[config.mk]
export PLATFORM = ihp-sg13g2
export DESIGN_NAME = static_lookup_table
export DESIGN_NICKNAME = d
export VERILOG_FILES = /design/src/rtl/static_lookup_table.sv
export SDC_FILE = /design/constraint.sdc
export NUM_CORES = 1
export LEC_CHECK = 0
export ABC_AREA = 1
export BUFFER_PORTS_ARGS = -buffer_cell sg13g2_buf_2
export CAP_MARGIN = 20
export CORE_MARGIN = 18
export CORE_UTILIZATION = 59
export DETAILED_ROUTE_END_ITERATION = 7
export PLACE_DENSITY = 0.93
export SLEW_MARGIN = 30
export SYNTH_ARGS = -nofsm -noshare
export SYNTH_HDL_FRONTEND = slang
export SYNTH_SLANG_ARGS = --single-unit
[constraint.sdc]
create_clock -name clk -period 3.07 [get_ports clk]
set_clock_uncertainty 0.15 [all_clocks]
set_input_delay 0.614 -clock clk [delete_from_list [all_inputs] [get_ports clk]]
set_output_delay 0.614 -clock clk [all_outputs]
set_load 0.005 [all_outputs]
[src/rtl/static_lookup_table.sv]
// static_lookup_table: runtime-writable source-tuple forwarding table, 2-stage pipeline, saturating hit/miss counters
module static_lookup_table #(
  parameter int C_NUM_PORTS      = 6,
  parameter int C_DMA_PORT       = 5,
  parameter int C_NUM_VPORTS     = 8,
  parameter int C_LAST_EXT_PORT  = 4,
  parameter int C_BRIDGE_A_VPORT = 5,
  parameter int C_BRIDGE_B_VPORT = 6,
  parameter int C_OUT_PORT_WIDTH = 8,
  parameter int C_ADDR_WIDTH     = 4
) (
  input  logic                        clk,
  input  logic                        reset,
  input  logic                        tuple_valid,
  input  logic [2:0]                  tuple_port,
  input  logic [2:0]                  tuple_vport,
  input  logic                        cfg_wr_en,
  input  logic [C_ADDR_WIDTH-1:0]     cfg_wr_addr,
  input  logic [7:0]                  cfg_wr_data,
  input  logic                        cfg_cnt_clear,
  output logic                        action_valid,
  output logic                        action_match,
  output logic [C_OUT_PORT_WIDTH-1:0] action_port,
  output logic [C_OUT_PORT_WIDTH-1:0] action_vport,
  output logic [1:0]                  action_type,
  output logic [C_ADDR_WIDTH-1:0]     action_match_addr,
  output logic [31:0]                 hit_count,
  output logic [31:0]                 miss_count
);
  localparam int N  = C_NUM_PORTS + C_NUM_VPORTS;
  localparam int OW = C_OUT_PORT_WIDTH;
  localparam int AW = C_ADDR_WIDTH;

  function automatic logic [7:0] def_entry(int i);
    int v;
    v = i - C_NUM_PORTS;
    def_entry = 8'h00;
    if (i <= C_LAST_EXT_PORT) def_entry = {2'd2, 3'(i), 3'(C_DMA_PORT)};
    else if (i >= C_NUM_PORTS && v <= C_LAST_EXT_PORT) def_entry = {2'd1, 3'd0, 3'(v)};
    else if (i >= C_NUM_PORTS && v == C_BRIDGE_A_VPORT) def_entry = {2'd2, 3'(C_BRIDGE_B_VPORT), 3'(C_DMA_PORT)};
    else if (i >= C_NUM_PORTS && v == C_BRIDGE_B_VPORT) def_entry = {2'd2, 3'(C_BRIDGE_A_VPORT), 3'(C_DMA_PORT)};
  endfunction

  logic [7:0]    tbl_q [N];
  logic          s1_v_q, s1_in_q, in_d, dma;
  logic [AW-1:0] s1_idx_q, idx_d;
  logic [7:0]    s1_e_q;
  logic          v_q, m_q, m_d;
  logic [OW-1:0] port_q, port_d, vport_q, vport_d;
  logic [1:0]    type_q, type_d, t;
  logic [AW-1:0] addr_q;
  logic [31:0]   hit_q, hit_d, miss_q, miss_d;

  // Table index and range check for the incoming tuple
  always_comb begin
    dma   = int'(tuple_port) == C_DMA_PORT;
    in_d  = int'(tuple_port) < C_NUM_PORTS && (!dma || int'(tuple_vport) < C_NUM_VPORTS);
    idx_d = !in_d ? '0 : dma ? AW'(C_NUM_PORTS + int'(tuple_vport)) : AW'(tuple_port);
  end

  // One-hot decode of the S1 entry and saturating counter next state
  always_comb begin
    t       = s1_e_q[7:6];
    m_d     = s1_in_q && (t == 2'd1 || t == 2'd2);
    port_d  = m_d ? OW'(1) << s1_e_q[2:0] : '0;
    vport_d = (m_d && t == 2'd2) ? OW'(1) << s1_e_q[5:3] : '0;
    type_d  = s1_in_q ? t : 2'd0;
    hit_d   = cfg_cnt_clear ? 32'd0 : (v_q && m_q && !(&hit_q)) ? hit_q + 32'd1 : hit_q;
    miss_d  = cfg_cnt_clear ? 32'd0 : (v_q && !m_q && !(&miss_q)) ? miss_q + 32'd1 : miss_q;
  end

  // Forwarding table: defaults on reset, config writes to in-range entries
  always_ff @(posedge clk or negedge reset) begin
    if (!reset) begin
      for (int i = 0; i < N; i++) tbl_q[i] <= def_entry(i);
    end else if (cfg_wr_en && int'(cfg_wr_addr) < N) begin
      tbl_q[cfg_wr_addr] <= cfg_wr_data;
    end
  end

  // Pipeline stages and counters; S1 reads the pre-write table value
  always_ff @(posedge clk or negedge reset) begin
    if (!reset) begin
      s1_v_q   <= 1'b0;
      s1_in_q  <= 1'b0;
      s1_idx_q <= '0;
      s1_e_q   <= '0;
      v_q      <= 1'b0;
      m_q      <= 1'b0;
      port_q   <= '0;
      vport_q  <= '0;
      type_q   <= '0;
      addr_q   <= '0;
      hit_q    <= '0;
      miss_q   <= '0;
    end else begin
      s1_v_q <= tuple_valid;
      if (tuple_valid) begin
        s1_in_q  <= in_d;
        s1_idx_q <= idx_d;
        s1_e_q   <= in_d ? tbl_q[idx_d] : 8'h00;
      end
      v_q <= s1_v_q;
      m_q <= s1_v_q && m_d;
      if (s1_v_q) begin
        port_q  <= port_d;
        vport_q <= vport_d;
        type_q  <= type_d;
        addr_q  <= s1_idx_q;
      end
      hit_q  <= hit_d;
      miss_q <= miss_d;
    end
  end

  assign action_valid      = v_q;
  assign action_match      = m_q;
  assign action_port       = port_q;
  assign action_vport      = vport_q;
  assign action_type       = type_q;
  assign action_match_addr = addr_q;
  assign hit_count         = hit_q;
  assign miss_count        = miss_q;
endmodule

# --- Word-level counts from Yosys, hierarchy flattened ---
# Cells that the tools add are included.
classes:
  magnitude_cmp: 5
  n_shift: 2
  n_reduce_logical: 17
  bitwise_logic: 2
  n_eq_ne: 3
  n_mux: 16
  n_addsub: 3
op_table:
  columns: ["operator", "n"]
  rows:
  - ["two-way mux 32 bit", 4]
  - ["bitwise mux 112 bit", 1]
  - ["adder 32 x 1 -> 32 bit (second input constant)", 2]
  - ["AND reduction 32 bit", 2]
  - ["two-way mux 8 bit", 6]
  - ["binary-select mux 8 bit (select 4 bit)", 1]
  - ["demux 8 bit (select 4 bit)", 1]
  - ["<< shifter 1 x 3 -> 8 bit (first input constant)", 2]
  - [">= comparator 5 bit (second input constant)", 2]
  - ["NOT 4 -> 5 bit", 2]
  - ["logical AND 1 bit", 9]
  - ["two-way mux 4 bit", 2]
  - ["less-than comparator 5 x 1 -> 1 bit (second input constant)", 1]
  - ["adder 3 x 3 -> 4 bit (first input constant)", 1]
  - ["less-than comparator 4 bit (second input constant)", 1]
  - ["nonzero test 2 bit", 2]
  - ["== test 3 bit (second input constant)", 1]
  - ["logical NOT 1 bit", 3]
  - ["less-than comparator 3 bit (second input constant)", 1]
  - ["== test 2 x 1 -> 1 bit (second input constant)", 1]
  - ["== test 2 bit (second input constant)", 1]
  - ["two-way mux 2 bit", 1]
  - ["logical OR 1 bit", 1]
totals:
  elab_cells: 74
  regBits: 214
  out_inout_bits: 88
  input_bits: 23

# --- Depth between registers and ports, before layout ---
# Gate-level depths: netlist of run 1.
depth:
  depth_word: 8
  mapped_depth: 22
  mapped_depth_nobuf: 21

# --- Least setup slack after synthesis of run 1 ---
# OpenSTA, ideal clock, no wires.
synth_timing:
  path_type: "reg-to-reg"
  from: "register hit_q[0] (netlist: hit_count[0])"
  to: "register hit_q[22] (netlist: hit_count[22])"
  synth_period_minus_slack_ns: 2.181
  t_required_ns: 2.800
  path_stages_with_launch: 18
  n_path_buf: 2
  path_slack_ns: 0.889
  setup_ns: 0.120
  t_arrival_ns: 1.912
  path_cell_list: "dfrbpq_1 nand2_2 nor2b_2 nand4_1 nor3_2 nand4_1 nor3_2 nand4_1 nor3_2 nand4_1 nor3_2 nand3_1 buf_4 nand2_2 nand2_2 buf_8 nand3b_1 nand2_1"
synth_via:
  elab_chain_len: 4
  word_cells_on_any_way: 7
  classes_between: "add/sub (1); mux (2); reduce/logical (4)"
synth_rtl:
  columns: ["item", "line_no", "source"]
  rows:
  - ["start, declared", "52", "logic [31:0] hit_q, hit_d, miss_q, miss_d;"]
  - ["start signal, assigned", "111", "hit_q <= hit_d;"]
  - ["branches (longest 4 deep; another with adder 32 x 1 -> 32 bit)", null, null]
# Parallel ways; which one is timed is not known. The select of a mux whose other input is x is not followed.
# A chain may end at the register's enable or synchronous reset.

# --- Worst setup path in the final report of run 1 ---
layout_timing:
  from: "register hit_q[0] (netlist: hit_count[0])"
  to: "register hit_q[28] (netlist: hit_count[28])"
# The elaborated chain is that of the path after synthesis.

==> summary.txt, run 1 <==
Power and ir drop
  • Power Density: 334.2 nW/µm²
  • VDD IR max: 4.744 mV
  • Static Leak: 743.1 nW

Finish
  • P&R area growth vs syn: 15.00%
  • # fillers: 1315
  • Multi-input logic area: 6926 µm²
  • Final Net Count: 1410
  • Diodes inserted: 0
  • Area occupied by registers: 10480 µm²
  • Fin util: 69.36%
  • Layout cell share with drive strength beyond 1: 11.82%

Clock tree
  • Clk slew on worst S/H paths: 0.03 ns
  • CTS Hold Bufs: 0
  • Clk buf depth: 3
  • Clock Sinks: 214
  • Total clock buffers created by CTS: 32
  • CTS resizes: 0
  • # Post-CTS Setup Buffers: 0
  • H-tree depth: 2
  • Clock Tree Root: buf_8
  • CTS tree: done
  • Clock latency on the worst-skew pair: 0.31 ns

Route
  • DRT antenna net count: 0
  • Residual DRC: 0
  • DR vias: 9307
  • Routed vias/inst: 6.710
  • Wire length per cell: 27.47 µm
  • Wirelength, routed: 38100 µm
  • Pre-antenna DRT Iters: 4
  • First DRT Iteration DRCs: 523

STA
  • Fin. max-slew vios: 0
  • RSZ-0062 raised after global routing: no
  • Peak Freq: 0.3590 GHz
  • Setup TNS: 0 ns
  • Final setup fails: 0
  • Crit path time final: 2.785 ns
  • Max-fanout violation count: 0
  • Endpoints failing hold: 0
  • Final Hold Slack: 0.1352 ns
  • Max-Slew Margin vs Limit: 85.74%
  • Fin crit share: 90.73%
  • Worst Tran Pin Value: 0.3575 ns

GRT
  • Initial antenna violation count: 0
  • Vias in the first global route: 8879
  • Grt total ovfl: 0
  • Largest net degree at the start of global routing: 9
  • First-pass GRT wire length: 59800 µm
  • Total Routing Usage GR: 10.97%

Placement
  • Number of port buffers: 110
  • Placer Congestion: 0.4914
  • DP HPWL: 28340 µm

Die
  • IO Pins: 111
  • Core area: 30710 µm²
  • Die area: 45450 µm²
  • Die W: 213.2 µm
  • Initial core utilization: 60.31%
  • DIE HEIGHT: 213.2 µm
  • Number of well taps: 0
  • Row count: 46

Synthesis
  • Yosys top cell area share: 56.59%
  • Post-synthesis cell count: 1181
  • Synth cell types: 29
  • Mapped Avg Cell Area: 15.69 µm²
  • Post-synthesis sequential area ratio: 56.59%
  • Most frequent cell after synthesis: dfrbpq_1
  • Synth top cells by count: 214 x dfrbpq_1, 203 x nand2_1, 181 x o21ai_1
  • Synth Register Bits: 214
  • Top cells by area, synth: dfrbpq_1 57%, o21ai_1 8.9%, nand2_1 8.0%, a21oi_1 4.6%, nor2_1 4.1%
  • Yosys top cell by area: dfrbpq_1
  • Yosys warnings: 1
  • Cell Area, Synth: 18530 µm²
  • Main synth FF type: dfrbpq_1
  • Post-Syn Nets: 1204

Outcome
  • Status: finished clean

Worst setup path
  • Worst endpoint required time: 3.10 ns
  • Worst setup SP type: flop
  • Reg-to-Reg Start: hit_count[0]$_DFFE_PN0P_
  • RR Endpoint: hit_count[28]$_DFFE_PN0P_
  • CP endpoint kind: flop
  • Register-to-Register Path Depth: 17
  • Flop-to-flop setup slack: 0.28 ns
  • Critical path type: flop to flop
  • Worst EP arrival: 2.82 ns
  • CP max FO: 8

Min path
  • Hold Startpoint: s1_v_q$_DFF_PN0_
  • Hold Crit Depth: 0
  • Hold WC Path Type: flop to flop
  • Hold endpoint: action_valid$_DFF_PN0_

Job
  • Max cap viols: 0
state kept, by name, summed over array words and instances, names as in the netlist:
name / flops
s1_v_q: 1
s1_in_q: 1
action_type: 2
action_match: 1
hit_count: 32
action_match_addr: 4
action_port: 8
miss_count: 32
tbl_q: 112
action_vport: 8
action_valid: 1
s1_e_q: 8
s1_idx_q: 4
worst max-delay path, stage by stage (launching register included):
cell	delay, ns
dfrbpq_1	0.21
nand2_2	0.08
nor2b_2	0.10
nand4_1	0.17
nor3_2	0.16
nand4_1	0.25
nor3_2	0.14
nand4_1	0.20
nor3_2	0.11
nand4_1	0.13
nor3_2	0.15
nand3_1	0.15
nand2_2	0.12
buf_1	0.19
nand2_2	0.08
buf_1	0.16
nand3_1	0.09
nand2_1	0.06
how the worst max path moves through the flow:
stage,startpoint,end,depth (start not counted)
after floorplan,hit_count[0]$_DFFE_PN0P_,hit_count[22]$_DFFE_PN0P_,17
after global placement,hit_count[0]$_DFFE_PN0P_,hit_count[30]$_DFFE_PN0P_,17
after detailed placement,hit_count[0]$_DFFE_PN0P_,hit_count[30]$_DFFE_PN0P_,17
after CTS,hit_count[0]$_DFFE_PN0P_,hit_count[28]$_DFFE_PN0P_,17
after global routing,hit_count[0]$_DFFE_PN0P_,hit_count[28]$_DFFE_PN0P_,17
final,hit_count[0]$_DFFE_PN0P_,hit_count[28]$_DFFE_PN0P_,17
cells by family after synthesis:
group                     synth area share (%)
DFF                                      56.59
buffers and inverters                    6.024
xor gates and xnor gates                0.1567
muxes                                   0.3918
AOI/OAI and AO/OA                        14.87
and+or+nand+nor                          21.97
layout make-up:
cell class,instances,area share [%]
clock buffers,33,6.515
clock inverters,1,0.03407
inverters,107,2.751
multi-input cells,797,32.51
flip-flops and latches,214,49.21
repair buffers,235,8.985
through the flow:
stage	setup slack, ns	cells	cell area [µm²]	total power, mW
after floorplan	0.8885	1181	18530	4.674
after global placement	0.5871	1353	19910	4.858
after detailed placement	0.4375	1353	19910	4.896
after CTS	0.3570	1387	21300	7.108
after global routing	0.04281	1387	21300	7.303
final	0.2846	1387	21300	7.119
cells in the final DEF, fill, tap and decap left out, types with 18 or more instances in the layout:
cell type / netlist / final
nand2_1: 203 / 203
inv_1: 105 / 105
buf_2: 1 / 115
dfrbpq_1: 214 / 214
a21oi_1: 93 / 93
buf_16: 0 / 28
buf_1: 56 / 120
nor3_1: 30 / 30
nand4_1: 18 / 18
nand3_1: 65 / 65
nand2b_1: 20 / 20
nor2b_1: 22 / 22
nor2_1: 104 / 104
o21ai_1: 181 / 181
where the power goes:
part / switching, mW / internal (mW) / total, mW
Clock: 0.788 / 1.44 / 2.23
Sequential: 0.134 / 4.22 / 4.35
Combinational: 0.340 / 0.200 / 0.540
per-layer routing:
layer   wire length (µm)  track usage [%]  vias to the layer above  share of wire [%]
Metal1                 -                -                     4523                  -
Metal2             19220            27.66                     4370                 50
Metal3             16600            16.85                      410                 44
Metal4              2232           0.6345                        4                5.9
Metal5                42                0                        -               0.11
No activity file was read; power rests on OpenSTA's default activity.
==> run 2: changes to the inputs <==
--- a/config.mk
+++ b/config.mk
@@ -10,6 +10,7 @@
 export CAP_MARGIN = 20
 export CORE_MARGIN = 18
 export CORE_UTILIZATION = 59
+export CTS_BUF_LIST = sg13g2_buf_16
 export DETAILED_ROUTE_END_ITERATION = 7
 export PLACE_DENSITY = 0.93
 export SLEW_MARGIN = 30
==> run 2 against run 1 <==
  * Utilization grew 0.35 points
  * Sequential share of layout area decreased by 0.25 points
  * Hold slack worse by 0.0033 ns
  * Total power rose by 2.1%
  * Critical path type unchanged
  * Maximum frequency shrank 0.27%
  * Highest routed layer unchanged
==> summary.txt, run 2 (synthesis results as in run 1) <==
Outcome
  • Status: finished clean

STA
  • Crit path time final: 2.793 ns
  • Fin. max-slew vios: 0
  • Setup TNS: 0 ns
  • Endpoints failing hold: 0
  • Peak Freq: 0.3580 GHz
  • Worst Tran Pin Value: 0.3594 ns
  • Max-fanout violation count: 0
  • RSZ-0062 raised after global routing: no
  • Fin crit share: 90.98%
  • Max-Slew Margin vs Limit: 85.67%
  • Final setup fails: 0

Die
  • Die area: 45450 µm²
  • Die W: 213.2 µm
  • DIE HEIGHT: 213.2 µm
  • Core area: 30710 µm²
  • Number of well taps: 0
  • Initial core utilization: 60.31%
  • IO Pins: 111
  • Row count: 46

Job
  • Max cap viols: 0

Finish
  • Final Net Count: 1410
  • Register with the most flip-flops: tbl_q
  • Diodes inserted: 0
  • P&R area growth vs syn: 15.59%
  • Finished layout cell area: 21410 µm²
  • Most common cell after layout, fill and taps aside: dfrbpq_1
  • Max reg flops: 112
  • Layout cell share with drive strength beyond 1: 11.82%
  • Most frequent cells in the layout: 214 x dfrbpq_1, 203 x nand2_1, 181 x o21ai_1, 120 x buf_1, 115 x buf_2

Power and ir drop
  • PnR Total Power: 7.266 mW
  • VDD IR max: 6.352 mV
  • Power Density: 339.3 nW/µm²
  • Static Leak: 740.6 nW

Clock tree
  • # Post-CTS Setup Buffers: 0
  • Clock Tree Root: buf_16
  • Clk buf depth: 3
  • Clk slew on worst S/H paths: 0.03 ns
  • Clock latency on the worst-skew pair: 0.25 ns
  • Total clock buffers created by CTS: 32
  • H-tree depth: 2
  • CTS tree: done
  • CTS resizes: 0
  • CTS Hold Bufs: 0
  • Clock Sinks: 214

Route
  • Residual DRC: 0
  • DRT antenna net count: 0
  • First DRT Iteration DRCs: 535
  • Metal4 wire length: 2627 µm
  • DR vias: 9288
  • Routed vias/inst: 6.696
  • Wire length per cell: 27.94 µm
  • Metal3 WL: 16700 µm
  • Metal2 Routed Length: 19390 µm
  • Pre-antenna DRT Iters: 4
  • Wirelength, routed: 38750 µm

Worst setup path
  • Critical path type: flop to flop
  • Worst setup SP type: flop
  • Worst endpoint required time: 3.03 ns
  • Worst EP arrival: 2.76 ns
  • CP endpoint kind: flop
  • CP max FO: 4

GRT
  • Largest net degree at the start of global routing: 9
  • First-pass GRT wire length: 60820 µm
  • Grt total ovfl: 0
  • Total Routing Usage GR: 11.18%
  • Vias in the first global route: 8965
  • Initial antenna violation count: 0

Placement
  • Placed inst area: 19910 µm²
  • DP HPWL: 28340 µm
  • Placer Congestion: 0.4914
  • Number of port buffers: 110

Min path
  • Hold WC Path Type: flop to flop
-- run 2: cell types whose count changed in the layout (fill, tap and decap cells not counted) --
cell	change
buf_16	+5
buf_8	-5
-- run 2: power breakdown --
| group | total, mW | switching [mW] | internal [mW] |
|---|---|---|---|
| Clock | 2.37 | 0.805 | 1.56 |
| Sequential | 4.36 | 0.135 | 4.22 |
| Combinational | 0.540 | 0.340 | 0.200 |
| Total | 7.27 | 1.28 | 5.99 |
-- run 2: critical path, stage by stage (launching register included) --
cell,delay [ns]
dfrbpq_1,0.21
nand2_2,0.08
nor2b_2,0.10
nand4_1,0.18
nor3_1,0.25
nand4_1,0.18
nor3_2,0.15
nand4_1,0.21
nor3_2,0.14
nand4_1,0.27
nor3_2,0.22
nand3_1,0.18
nor2_1,0.14
nand2_1,0.09
a21oi_1,0.11
-- run 2: final timing paths --
check	startpoint	to	slack [ns]	cells after the start
max	hit_count[0]$_DFFE_PN0P_	hit_count[29]$_DFFE_PN0P_	0.28	14
min	s1_v_q$_DFF_PN0_	action_valid$_DFF_PN0_	0.13	0
max reg2reg	hit_count[0]$_DFFE_PN0P_	hit_count[29]$_DFFE_PN0P_	0.28	14
min reg2reg	s1_v_q$_DFF_PN0_	action_valid$_DFF_PN0_	0.13	0
max in group asynchronous	reset	hit_count[9]$_DFFE_PN0P_	1.40	5
min in group asynchronous	reset	tbl_q[37]$_DFFE_PN0P_	0.48	1
-- run 2: cell type report --
class	count	area [µm²]
Inverter	107	586.1
Clock buffer	33	1497
Fill cell	1304	9301
Multi-Input combinational cell	797	6926
Timing Repair Buffer	235	1914
Sequential cell	214	10480
Clock inverter	1	7.258
-- run 2: metal layers --
metal / part of all wire (%) / track usage [%]
Metal5: 0.098 / 0
Metal4: 6.8 / 0.7029
Metal3: 43 / 17.06
Metal2: 50 / 28.28
-- run 2: through the flow --
step	utilization, %	setup slack (ns)	hold WS (ns)	cells
2_1_floorplan	-	0.8885	0.04107	1181
3_3_place_gp	64.82	0.5871	0.1208	1353
3_5_place_dp	64.82	0.4375	0.1289	1353
4_1_cts	69.72	0.3355	0.1356	1387
5_1_grt	69.72	0.004241	0.1525	1387
6_report	69.72	0.2770	0.1319	1387
==> run 3: changes to the inputs <==
--- a/config.mk
+++ b/config.mk
@@ -9,10 +9,10 @@
 export BUFFER_PORTS_ARGS = -buffer_cell sg13g2_buf_2
 export CAP_MARGIN = 20
 export CORE_MARGIN = 18
-export CORE_UTILIZATION = 59
+export CORE_UTILIZATION = 55
 export CTS_BUF_LIST = sg13g2_buf_16
 export DETAILED_ROUTE_END_ITERATION = 7
-export PLACE_DENSITY = 0.93
+export PLACE_DENSITY = 0.88
 export SLEW_MARGIN = 30
 export SYNTH_ARGS = -nofsm -noshare
 export SYNTH_HDL_FRONTEND = slang
==> constraint.sdc (replaced) <==
create_clock -name clk -period 3 [get_ports clk]
set_clock_uncertainty 0.15 [all_clocks]
set_input_delay 0.6 -clock clk [delete_from_list [all_inputs] [get_ports clk]]
set_output_delay 0.6 -clock clk [all_outputs]
set_load 0.005 [all_outputs]
==> run 3 against run 2 <==
  * Clock power rose by 2%
  * Combinational power up 2%
  * Clock-buffer cell count unchanged
  * Hold slack better by 0.0039 ns
  * Maximum frequency grew 1.6%
  * Via count shrank 1.7%
  * Sequential power is 2% higher
  * Register-to-register slack got worse by 0.03 ns
  * Critical path depth grew 7
  * Global-route usage is 1.0 points lower
  * Critical path type unchanged
  * Highest routed layer unchanged
==> summary.txt, run 3 (synthesis results as in run 1) <==
Worst setup path
  • Register-to-Register Path Depth: 21
  • Crit path buffers/inverters: 3
  • Most used cell, CP: nand2_1
  • CP endpoint kind: flop
  • RR Endpoint: miss_count[13]$_DFFE_PN0P_
  • Crit path max-delay family: simple AND/OR/NAND/NOR gates
  • CP max-delay cell: dfrbpq_1
  • CP max FO: 8
  • Critical path type: flop to flop
  • Worst endpoint required time: 2.97 ns
  • Worst EP arrival: 2.72 ns
  • Reg-to-Reg Start: miss_count[0]$_DFFE_PN0P_
  • Flop-to-flop setup slack: 0.25 ns
  • Worst setup SP type: flop
  • Crit path cell chain: nand3_1, nor2b_1, nand2_1, nor3_1, nand4_1, nor4_2, nand2_1, nor2_1, nand2_1, inv_1, nand2b_1, nor2_1, nand2_1, nor2_1, nand2b_1, nand2_1, buf_2, buf_1, nor2b_1, nor2_1, nor3_1
  • CP peak stage delay: 0.22 ns

Route
  • First DRT Iteration DRCs: 628
  • Residual DRC: 0
  • Wire length per cell: 27.21 µm
  • Routed vias/inst: 6.558
  • DRT antenna net count: 0
  • Pre-antenna DRT Iters: 5
  • DR vias: 9129
  • Wirelength, routed: 37880 µm

Power and ir drop
  • Static Leak: 880.4 nW
  • Power Density: 345.7 nW/µm²
  • VDD IR max: 4.217 mV

GRT
  • Grt Metal4 use: 0.6130%
  • Grt total ovfl: 0
  • Metal3 track demand over resource: 15.51%
  • Initial antenna violation count: 0
  • Global-route Metal2 utilization: 25.60%
  • GR peak layer: Metal2
  • Total Routing Usage GR: 10.14%
  • Largest net degree at the start of global routing: 9
  • Vias in the first global route: 8752
  • First-pass GRT wire length: 58620 µm

Die
  • Row count: 48
  • Die area: 48190 µm²
  • Die W: 219.5 µm
  • Number of well taps: 0
  • Core area: 33180 µm²
  • IO Pins: 111
  • DIE HEIGHT: 219.5 µm
  • Initial core utilization: 55.83%

Outcome
  • Status: finished clean

Finish
  • P&R area growth vs syn: 15.83%
  • # fillers: 1558
  • Diodes inserted: 0
  • Layout cell share with drive strength beyond 1: 11.71%
  • Max reg flops: 112
  • Most common cell after layout, fill and taps aside: dfrbpq_1
  • Most frequent cells in the layout: 214 x dfrbpq_1, 203 x nand2_1, 181 x o21ai_1, 127 x buf_1, 113 x buf_2
  • Register with the most flip-flops: tbl_q
  • Finished layout cell area: 21460 µm²
  • Final Net Count: 1415

STA
  • Endpoints failing hold: 0
  • Peak Freq: 0.3637 GHz
  • Final setup fails: 0
  • Fin. max-slew vios: 0
  • Max-Slew Margin vs Limit: 85.78%
  • Crit path time final: 2.749 ns
  • Setup TNS: 0 ns
  • Max-fanout violation count: 0
  • Worst Tran Pin Value: 0.3566 ns
  • RSZ-0062 raised after global routing: no
  • Fin crit share: 91.64%

Clock tree
  • CTS Hold Bufs: 0
  • H-tree depth: 2
  • Total clock buffers created by CTS: 32
  • Clock Tree Root: buf_16
  • Clock Sinks: 214
  • CTS tree: done
  • Clock latency on the worst-skew pair: 0.25 ns
  • Clk slew on worst S/H paths: 0.02 ns
  • Clk buf depth: 3

Min path
  • Hold Startpoint: action_port[1]$_DFFE_PN0P_
  • Hold Crit Depth: 2
  • Hold WC Path Type: flop to flop
  • Hold endpoint: action_port[1]$_DFFE_PN0P_

Placement
  • Number of port buffers: 110
  • DP HPWL: 28640 µm
  • Placed inst area: 19930 µm²
  • Placer Congestion: 0.4964

Job
  • Max cap viols: 0
==> run 3: per-stage QoR <==
stage          utilization (%)  setup slack [ns]  cells  power (mW)  hold WS, ns
2_1_floorplan                -            0.8185   1181       4.783      0.04107
3_3_place_gp             60.07            0.3756   1357       4.972       0.1262
3_5_place_dp             60.07            0.3261   1357       5.008       0.1318
4_1_cts                  64.61            0.2379   1391       7.412       0.1392
5_1_grt                  64.67           0.02661   1392       7.606       0.1513
6_report                 64.67            0.2508   1392       7.417       0.1358
==> run 3: area by class of cell <==
type                       count  area (µm²)  area share [%]
sequential                   214       10480           48.86
multi-input combinational    797        6936           32.33
timing repair buffer         240        1947           9.073
clock buffer                  33        1497           6.976
inverter                     107       586.1           2.731
clock inverter                 1       7.258         0.03382
==> run 3: worst max path at each step <==
stage / cells past startpoint / slack (ns) / endpoint / from
finish: 21 / 0.25 / miss_count[13]$_DFFE_PN0P_ / miss_count[0]$_DFFE_PN0P_
global placement: 13 / 0.38 / s1_e_q[0]$_DFFE_PN0P_ / tuple_port[0]
CTS: 21 / 0.24 / miss_count[13]$_DFFE_PN0P_ / miss_count[1]$_DFFE_PN0P_
detailed placement: 20 / 0.33 / miss_count[17]$_DFFE_PN0P_ / miss_count[1]$_DFFE_PN0P_
global route: 17 / 0.03 / hit_count[29]$_DFFE_PN0P_ / hit_count[0]$_DFFE_PN0P_
floorplan: 17 / 0.82 / hit_count[22]$_DFFE_PN0P_ / hit_count[0]$_DFFE_PN0P_
==> run 3: power by group <==
part | switching [mW] | internal, mW
combinational | 0.347 | 0.205
sequential | 0.129 | 4.32
clock | 0.814 | 1.60
==> run 3: worst min-delay path, cell delays in order (launching register included) <==
cell and delay, ns:
dfrbpq_1 0.17, nand2_1 0.04, o21ai_1 0.04
==> run 3: repair_timing <==
| action | in CTS | in global routing |
|---|---|---|
| gates resized for setup | 0 | 2 |
| setup buffers | 0 | 1 |
| setup endpoints to repair | 0 | 15 |
==> run 3: metal layers <==
metal | up-vias | part of all wire [%] | wire length, µm
Metal1 | 4531 | - | -
Metal2 | 4212 | 50 | 18940
Metal3 | 378 | 44 | 16480
Metal4 | 8 | 6.4 | 2425
Metal5 | - | 0.082 | 31
